<file path="src/rtl/tx_serializer.sv">
// UART TX parallel-to-serial stage: captures a word, shifts it out LSB-first under ser_en.
// Define TX_SER_PARITY_EN to build the capture-time parity register; otherwise par_bit is 0.
module tx_serializer #(
    parameter int WIDTH = 8
) (
    input  logic             CLK,
    input  logic             RST,
    input  logic [WIDTH-1:0] P_DATA,
    input  logic             Data_valid,
    input  logic             busy,
    input  logic             ser_en,
    input  logic             PAR_TYP,
    output logic             ser_data,
    output logic             ser_done,
    output logic             par_bit
);

    localparam int CNT_W = $clog2(WIDTH);
    localparam logic [CNT_W-1:0] CNT_LAST = CNT_W'(WIDTH - 1);

    localparam logic [0:0] S_IDLE  = 1'b0;
    localparam logic [0:0] S_SHIFT = 1'b1;

    logic [WIDTH-1:0] data_q, data_d;
    logic [CNT_W-1:0] cnt_q, cnt_d;
    logic [0:0]       state_q, state_d;
    logic             capture;

    assign capture = Data_valid & ~busy;

    // Capture wins over shifting; the FSM keeps busy high during Send_data anyway.
    always_comb begin
        data_d  = data_q;
        cnt_d   = cnt_q;
        state_d = state_q;
        if (capture) begin
            data_d  = P_DATA;
            cnt_d   = '0;
            state_d = S_SHIFT;
        end else if ((state_q == S_SHIFT) && ser_en) begin
            data_d = {1'b0, data_q[WIDTH-1:1]};
            if (cnt_q == CNT_LAST) begin
                cnt_d   = '0;
                state_d = S_IDLE;
            end else begin
                cnt_d = cnt_q + 1'b1;
            end
        end
    end

    always_ff @(posedge CLK or posedge RST) begin
        if (RST) begin
            data_q  <= '0;
            cnt_q   <= '0;
            state_q <= S_IDLE;
        end else begin
            data_q  <= data_d;
            cnt_q   <= cnt_d;
            state_q <= state_d;
        end
    end

    assign ser_data = data_q[0];
    assign ser_done = ser_en & (state_q == S_SHIFT) & (cnt_q == CNT_LAST);

`ifdef TX_SER_PARITY_EN
    logic par_q, par_d;

    // Parity is frozen at capture so it stays valid through the Parity state.
    always_comb begin
        par_d = par_q;
        if (capture) begin
            par_d = (^P_DATA) ^ PAR_TYP;
        end
    end

    always_ff @(posedge CLK or posedge RST) begin
        if (RST) begin
            par_q <= 1'b0;
        end else begin
            par_q <= par_d;
        end
    end

    assign par_bit = par_q;
`else
    logic unused_par_typ;
    assign unused_par_typ = PAR_TYP;
    assign par_bit        = 1'b0;
`endif

endmodule

</file>
<file path="config.mk">
export PLATFORM = ihp-sg13g2
export DESIGN_NAME = tx_serializer
export DESIGN_NICKNAME = d
export VERILOG_FILES = /design/src/rtl/tx_serializer.sv
export SDC_FILE = /design/constraint.sdc
export NUM_CORES = 1
export LEC_CHECK = 0
export BUFFER_PORTS_ARGS = -buffer_cell sg13g2_buf_4
export CAP_MARGIN = 10
export CORE_AREA = 18 18 81 84
export DETAILED_ROUTE_END_ITERATION = 8
export DIE_AREA = 0 0 99 102
export GPL_ROUTABILITY_DRIVEN = 0
export PLACE_DENSITY = 0.55
export SETUP_SLACK_MARGIN = 0.15
export SYNTH_ARGS = -nofsm -noshare
export SYNTH_HDL_FRONTEND = slang
export SYNTH_SLANG_ARGS = --single-unit
</file>
<file path="constraint.sdc">
create_clock -name CLK -period 1.2 [get_ports CLK]
set_input_delay 0.12 -clock CLK [delete_from_list [all_inputs] [get_ports CLK]]
set_output_delay 0.12 -clock CLK [all_outputs]
set_load 0.01 [all_outputs]
</file>
# == Word level (Yosys, flattened, before mapping) ==
# Cells that the tools add are included.
# W data, S select, Z words.
# word_totals
ff_bits,12
latch_bits,0
ramBits,0
romBits,0
in_bits,14
output_inout_bits,3
elab_cells,21
mem_count,0
# op_classes
add_sub_neg,1
n_mul,0
div_mod_pow,0
magnitude_cmp,0
n_eq_ne,1
n_shift,0
n_mux,8
bitwise_logic,4
n_reduce_logical,4
# ops
op,n
$mux W8,2
$mux W3,3
$reduce_bool A2 Y1,2
$add A3 B1 Y3 const B,1
$and A1 B1 Y1,3
$eq A3 B3 Y1 const B,1
$mux W1,3
$reduce_and A2 Y1,1
$logic_and A1 B1 Y1,1
$not A1 Y1,1

# == Logic depth before layout (Yosys ltp) ==
# Gate-level depths: netlist (run 1).
# depth
word_depth,4
mapped_depth,4
ltp_nobuf,3

# == Worst setup path after synthesis (run 1) ==
# No wires, ideal clock.
# synth_path
path_kind,register to register
start,register state_q
end,register data_q[0]
setup_ns,0.122
t_arrival_ns,0.564
required_time_ns,1.078
path_slack_ns,0.515
path_stages_with_launch,5
n_path_buf,1
period_less_slack_ns,0.685
cell_sequence,dfrbpq_1 > nand2_2 > buf_8 > mux2_1 > mux2_1
# synth_between
elab_chain_len,2
# synth_lines
element,line_no,text
from (decl),26,"logic [0:0] state_q, state_d;"
from (signal assigned),59,state_q <= state_d;
$logic_and A1 B1 Y1,40,end else if ((state_q == S_SHIFT) && ser_en) begin
$reduce_bool A2 Y1 (no line),-,
to (signal assigned),57,data_q <= data_d;
to (decl),24,"logic [WIDTH-1:0] data_q, data_d;"
# Every way passes these cells.
# A chain may end at the register's enable or synchronous reset.

# == Worst setup path in the final report (run 1) ==
# layout_path
start,register state_q
end,register data_q[5]
# Same word-level chain as after synthesis.

==> impl_metrics.tcl, run 1 <==
set metrics [dict create \
    synth_nets 63 \
    cts_resized 0 \
    whs_endpoint "data_q[7]" \
    pre_cts_ws_ps 386 \
    avgRoutedWirePerCell_um 25.0 \
    drv_fanout 0 \
    cts_tree "built" \
    grt_pass1_vias 450 \
    postCtsHoldBufs 0 \
    drt_iter0_drc 9 \
    rr_worst_depth 4 \
    wirelength_um 1650 \
    clk_pin_slew_ps 70 \
    p_leak_nw 176 \
    synth-compound-area-share_pct 2.03 \
    min_path_cells 3 \
    synth_area_mm2 0.00107 \
    place_area_mm2 0.00126 \
    arrival_ps 880 \
    die_y_um 102 \
    synth_warnings 1 \
    syn_inst 49 \
    hpwl_um 1360 \
    r2r-end "data_q[5]" \
    grt_pass1_wl_um 2750 \
    post-route-period-util_pct 68.2 \
    area_growth_pct 20.1 \
    antenna_found_initial 0 \
    vias_per_cell 5.65 \
    antenna_cells 0 \
    synth_comb_area_leader "multiplexers" \
    setup_viol 0 \
    die-area_mm2 0.0101 \
    grt-ovfl-total 0 \
    die_x_um 99 \
    tns_ps 0 \
    num_io_pins 17 \
    fin_nets 82 \
    layout_setup_ws_ps 381 \
    path_max_fanout 8 \
    n_tap_cell 0 \
    rows 17 \
    end_kind "register" \
    fin_hold_ws_ps 122 \
    dr_total_vias 373 \
    cts.sinks 12 \
    first_pass_iters 3 \
    p_per_area_mw_per_mm2 796 \
    grt_usage_pct 2.69 \
    final_cell_mix "14 x mux2_1, 14 x buf_4, 12 x dfrbpq_1, 5 x buf_2, 4 x nor2_1" \
    h-tree-depth 1 \
    synth-simple-area-share_pct 9.98 \
    hp-start "P_DATA[7]" \
    worstSetupPathType "reg -> reg" \
    critPathLaunchType "register" \
    synth_xor_area_share_pct 4.06 \
    yosysUniqueCellTypes 16 \
    synth-seq-area-share_pct 54.8 \
    port_buffers 14 \
    cts_buffers 3 \
    skew_ps 4.28 \
    status "finished clean" \
    clk_latency_ps 170 \
    synthMuxAreaShare_pct 23.7 \
    cp.required_ps 1260 \
    maxCapViolations 0 \
    rsz0062_at_grt "false" \
    drc 0 \
    tightest_slew_ps 190 \
    core_area_mm2 0.00401 \
    clockBufferDepth 2 \
    reg2reg_slack_ps 380 \
    grt_max_degree 9 \
    hold_viol 0 \
    cts_setup_buffers 0 \
    layout-drive-gt1-share_pct 30.3 \
    worstReg2RegStart "state_q" \
    fmax_ghz 1.22 \
    max_slew_margin_pct 92.4 \
    ys_ff_latch 12 \
    peakVddDrop_v 0.00331 \
    clock_tree.root_cell "buf_2" \
    hold_class "in -> reg" \
    design_area_mm2 0.00129 \
    avgSynthCellArea_um2 21.9 \
    slew_viol_final 0 \
    period_minus_slack_ps 819 \
    antenna_left 0 \
    start_util_pct 26.7 \
]
## cell families (layout without fill, tap and decap cells)
logic type      after synthesis  count (layout)
compound gates                2               2
xor+xnor                      3               3
buf+inv                       5              22
flops                        12              12
mux                          14              14
other cells                   1               1
simple gates                 12              12
## report_power, final
group,switching [W],total (W),internal (W)
sequential,0.0000485,0.000713,0.000664
clock,0.0000805,0.000131,0.0000501
combinational,0.0000614,0.000182,0.000120
## metal layers
| metal | routed length [um] | up-vias | global-route usage [%] |
|---|---|---|---|
| Metal1 | - | 210 | - |
| Metal2 | 725 | 163 | 5.64 |
| Metal3 | 928 | 0 | 5.13 |
| Metal4 | 0 | 0 | 0 |
| Metal5 | 0 | - | 0 |
## Yosys cell counts
cell / n / area (um2)
nand3_1: 3 / 27.2
nand2_2: 1 / 10.9
buf_2: 1 / 9.07
nor2b_1: 1 / 9.07
xor2_1: 3 / 43.5
tielo: 1 / 7.26
mux2_1: 14 / 254
nand4_1: 2 / 21.8
nand2b_1: 1 / 9.07
a21o_1: 1 / 12.7
buf_1: 1 / 7.26
inv_1: 2 / 10.9
dfrbpq_1: 12 / 588
o21ai_1: 1 / 9.07
buf_8: 1 / 23.6
nor2_1: 4 / 29.0
## flip-flops by register name, indices dropped and copies added (netlist names)
name / flops
state_q: 1
cnt_q: 3
data_q: 8
## worst max-delay path by stage
stage,from,endpoint,depth (start not counted)
6_report,state_q,data_q[5],4
2_1_floorplan,state_q,data_q[0],4
4_1_cts,state_q,data_q[1],4
3_3_place_gp,state_q,data_q[5],4
5_1_grt,state_q,data_q[6],4
3_5_place_dp,state_q,data_q[2],4
## worst max-delay path, stage by stage, from the launching register on
cell and delay [ps]:
dfrbpq_1 220, nand2_2 50, buf_2 140, mux2_1 190, mux2_1 110
## per-stage QoR
stage / instances / power, W / utilization [%]
after global placement: 63 / 0.000901 / 31.4
after floorplan: 49 / 0.000848 / -
after CTS: 66 / 0.00104 / 32.1
final: 66 / 0.00103 / 32.1
after detailed placement: 63 / 0.000908 / 31.4
after global routing: 66 / 0.00108 / 32.1
## layout make-up
cell class	count	area, um2
fillers	266	2720
clock buffers	3	27.2
flip-flops and latches	12	588
tie cells	1	7.26
repair buffers	17	229
multi-input cells	31	426
inverters	2	10.9
No activity file was read; power rests on OpenSTA's default activity.
==> run 2: changes to the inputs <==
--- a/config.mk
+++ b/config.mk
@@ -5,13 +5,14 @@
 export SDC_FILE = /design/constraint.sdc
 export NUM_CORES = 1
 export LEC_CHECK = 0
+export ABC_AREA = 1
 export BUFFER_PORTS_ARGS = -buffer_cell sg13g2_buf_4
 export CAP_MARGIN = 10
 export CORE_AREA = 18 18 81 84
 export DETAILED_ROUTE_END_ITERATION = 8
 export DIE_AREA = 0 0 99 102
 export GPL_ROUTABILITY_DRIVEN = 0
-export PLACE_DENSITY = 0.55
+export PLACE_DENSITY = 0.58
 export SETUP_SLACK_MARGIN = 0.15
 export SYNTH_ARGS = -nofsm -noshare
 export SYNTH_HDL_FRONTEND = slang
==> constraint.sdc (replaced) <==
create_clock -name CLK -period 0.8 [get_ports CLK]
set_input_delay 0.08 -clock CLK [delete_from_list [all_inputs] [get_ports CLK]]
set_output_delay 0.08 -clock CLK [all_outputs]
set_load 0.01 [all_outputs]
==> impl_metrics.tcl, run 2 <==
set metrics [dict create \
    critPathCapture "cnt_q[1]" \
    largest-register "data_q" \
    clk_pin_slew_ps 70 \
    antenna_found_initial 0 \
    max_slew_margin_pct 92.4 \
    largest_reg_flops 8 \
    grt_usage_pct 3.32 \
    synth_nets 88 \
    slew_viol_final 0 \
    pre_cts_ws_ps 82.4 \
    synth_warnings 1 \
    wirelength_um 2230 \
    synthMuxAreaShare_pct 0 \
    fin_nets 119 \
    synth-simple-area-share_pct 34.4 \
    arrival_ps 810 \
    cts_tree "built" \
    post-route-period-util_pct 94.6 \
    period_minus_slack_ps 757 \
    die_y_um 102 \
    ys.flop_type "dfrbpq_1" \
    startpoint "cnt_q[0]" \
    crit_path_cell_trace "nand2_2, buf_1, buf_1, buf_2, o21ai_1, nor2_1" \
    yosysMostFrequentCell "nand3_1" \
    cts_buffers 3 \
    clockBufferDepth 2 \
    worstSetupPathType "reg -> reg" \
    maxCapViolations 0 \
    slowest_stage "dfrbpq_2" \
    area_growth_pct 33.4 \
    rr_worst_depth 6 \
    die_x_um 99 \
    p_per_area_mw_per_mm2 905 \
    h-tree-depth 1 \
    layout-drive-gt1-share_pct 40.8 \
    worstReg2RegStart "cnt_q[0]" \
    crit_path_frequent_cell "buf_1" \
    path_max_fanout 2 \
    drt_iter0_drc 26 \
    synth-seq-area-share_pct 49.9 \
    clockPowerShare_pct 13.9 \
    end_kind "register" \
    final_cell_mix "19 x nand3_1, 13 x buf_4, 12 x nand2_1, 9 x dfrbpq_1, 9 x buf_1" \
    hold_class "in -> reg" \
    p_leak_nw 161 \
    clock_tree.root_cell "buf_2" \
    start_util_pct 29.4 \
    rows 17 \
    dr_total_vias 548 \
    grt-ovfl-total 0 \
    layout_setup_ws_ps 43.0 \
    skew_ps 7.77 \
    cp.required_ps 850 \
    p_comb_share_pct 19.4 \
    critPathLaunchType "register" \
    critPathMaxStageDelay_ps 210 \
    grt_max_degree 9 \
    net-switching-power_w 0.000268 \
    setup_viol 0 \
    rsz0062_at_grt "true" \
    drv_fanout 0 \
    port_buffers 14 \
    avgRoutedWirePerCell_um 21.6 \
    avgSynthCellArea_um2 15.9 \
    grt_pass1_wl_um 3600 \
    power_frac_seq_pct 66.7 \
    largestRegisters "data_q x8, cnt_q x3, state_q x1" \
    yosysUniqueCellTypes 18 \
    yosysTopAreaCell "dfrbpq_1" \
    synth-compound-area-share_pct 2.31 \
    synth_area_leaders "dfrbpq_1 50%, nand3_1 15%, nand2_1 8.6%, buf_8 4.0%, buf_16 3.9%" \
    postCtsHoldBufs 0 \
    clk_latency_ps 170 \
    hpwl_um 1610 \
    n_tap_cell 0 \
    first_pass_iters 2 \
    core_area_mm2 0.00401 \
    hold_viol 0 \
    final_common_cell "nand3_1" \
    antenna_left 0 \
    antenna_cells 0 \
    vias_per_cell 5.32 \
    die-area_mm2 0.0101 \
    r2r-end "cnt_q[1]" \
    reg2reg_slack_ps 40 \
    syn_inst 74 \
    tightest_slew_ps 190 \
    synth_xor_area_share_pct 0 \
    cts.sinks 12 \
    drc 0 \
    tns_ps 0 \
    status "finished clean" \
    synth_comb_area_leader "simple AND/OR/NAND/NOR gates" \
    synth_area_mm2 0.00118 \
    peakVddDrop_v 0.00674 \
    synth_commonest_cells "19 x nand3_1, 14 x nand2_1, 12 x dfrbpq_1" \
    fmax_ghz 1.32 \
    num_io_pins 17 \
    synth_top_area_share_pct 49.9 \
    ys_ff_latch 12 \
    p_int_w 0.00115 \
    grt_pass1_vias 597 \
    p_sw_share_pct 18.9 \
]
-- run 2: changes by cell type in the layout (fill, tap and decap cells not counted), sizes merged, moves of 2 or more --
cell and change:
inv +5, mux2 -14, nand2 +17, nor2b +3, nand3 +16, nand4 -2
xor2 -3, buf +13
-- run 2: power groups by stage --
stage | Clock (W) | Combinational (W) | Sequential [W]
after global routing | 0.000228 | 0.000301 | 0.000953
after detailed placement | 0 | 0.000192 | 0.000958
after CTS | 0.000200 | 0.000251 | 0.000950
after global placement | 0 | 0.000188 | 0.000955
after floorplan | 0 | 0.000136 | 0.000949
final | 0.000198 | 0.000276 | 0.000949
-- run 2: cell families (layout without fill, tap and decap cells) --
group,count (synthesis),in the layout
AO/OA/AOI/OAI,3,3
buffers and inverters,11,40
flip-flops,12,12
other,1,1
AND/OR/NAND/NOR,47,47
-- run 2: timing repair --
action	4_1_cts	5_1_grt
setup buffers	10	0
endpoints found under the setup margin	10	13
cloned	0	0
resized for setup	17	5
pin swaps	10	3
-- run 2: final cells by class --
class | instances | area (um2)
fill | 265 | 2440
sequential | 12 | 593
multi-input combinational | 50 | 454
timing repair buffer | 30 | 435
inverter | 7 | 54.4
clock buffer | 3 | 27.2
tie | 1 | 7.26
-- run 2: metrics by stage --
| stage | area, um2 | hold slack [ps] | instances | power, W | utilization (%) |
|---|---|---|---|---|---|
| 4_1_cts | 1530 | 72.1 | 103 | 0.00140 | 38.3 |
| 2_1_floorplan | 1180 | 190 | 74 | 0.00109 | - |
| 5_1_grt | 1570 | 72.5 | 103 | 0.00148 | 39.2 |
| 6_report | 1570 | 71.3 | 103 | 0.00142 | 39.2 |
| 3_3_place_gp | 1340 | 260 | 90 | 0.00114 | 33.5 |
| 3_5_place_dp | 1340 | 273 | 90 | 0.00115 | 33.5 |
-- run 2: worst min-delay path by stage --
stage | from | end | slack [ps] | cells after the start
after floorplan | P_DATA[7] | data_q[7] | 190 | 2
after global placement | P_DATA[7] | data_q[7] | 260 | 3
after detailed placement | P_DATA[7] | data_q[7] | 270 | 3
after CTS | P_DATA[7] | data_q[7] | 70 | 3
after global routing | P_DATA[7] | data_q[7] | 70 | 3
final | P_DATA[7] | data_q[7] | 70 | 3
-- run 2: layer usage --
metal	global-route usage, %	vias to the layer above	wire (um)
Metal1	-	305	-
Metal2	8.27	235	1310
Metal3	5.28	8	886
Metal4	0	0	29
Metal5	0	-	0
-- run 2: critical path, delay by kind of cell (launching register included) --
kind / cells / cell delay [ps]
AO/OA/AOI/OAI: 1 / 100
AND/OR/NAND/NOR: 2 / 120
buffers and inverters: 3 / 230
flip-flops: 1 / 210
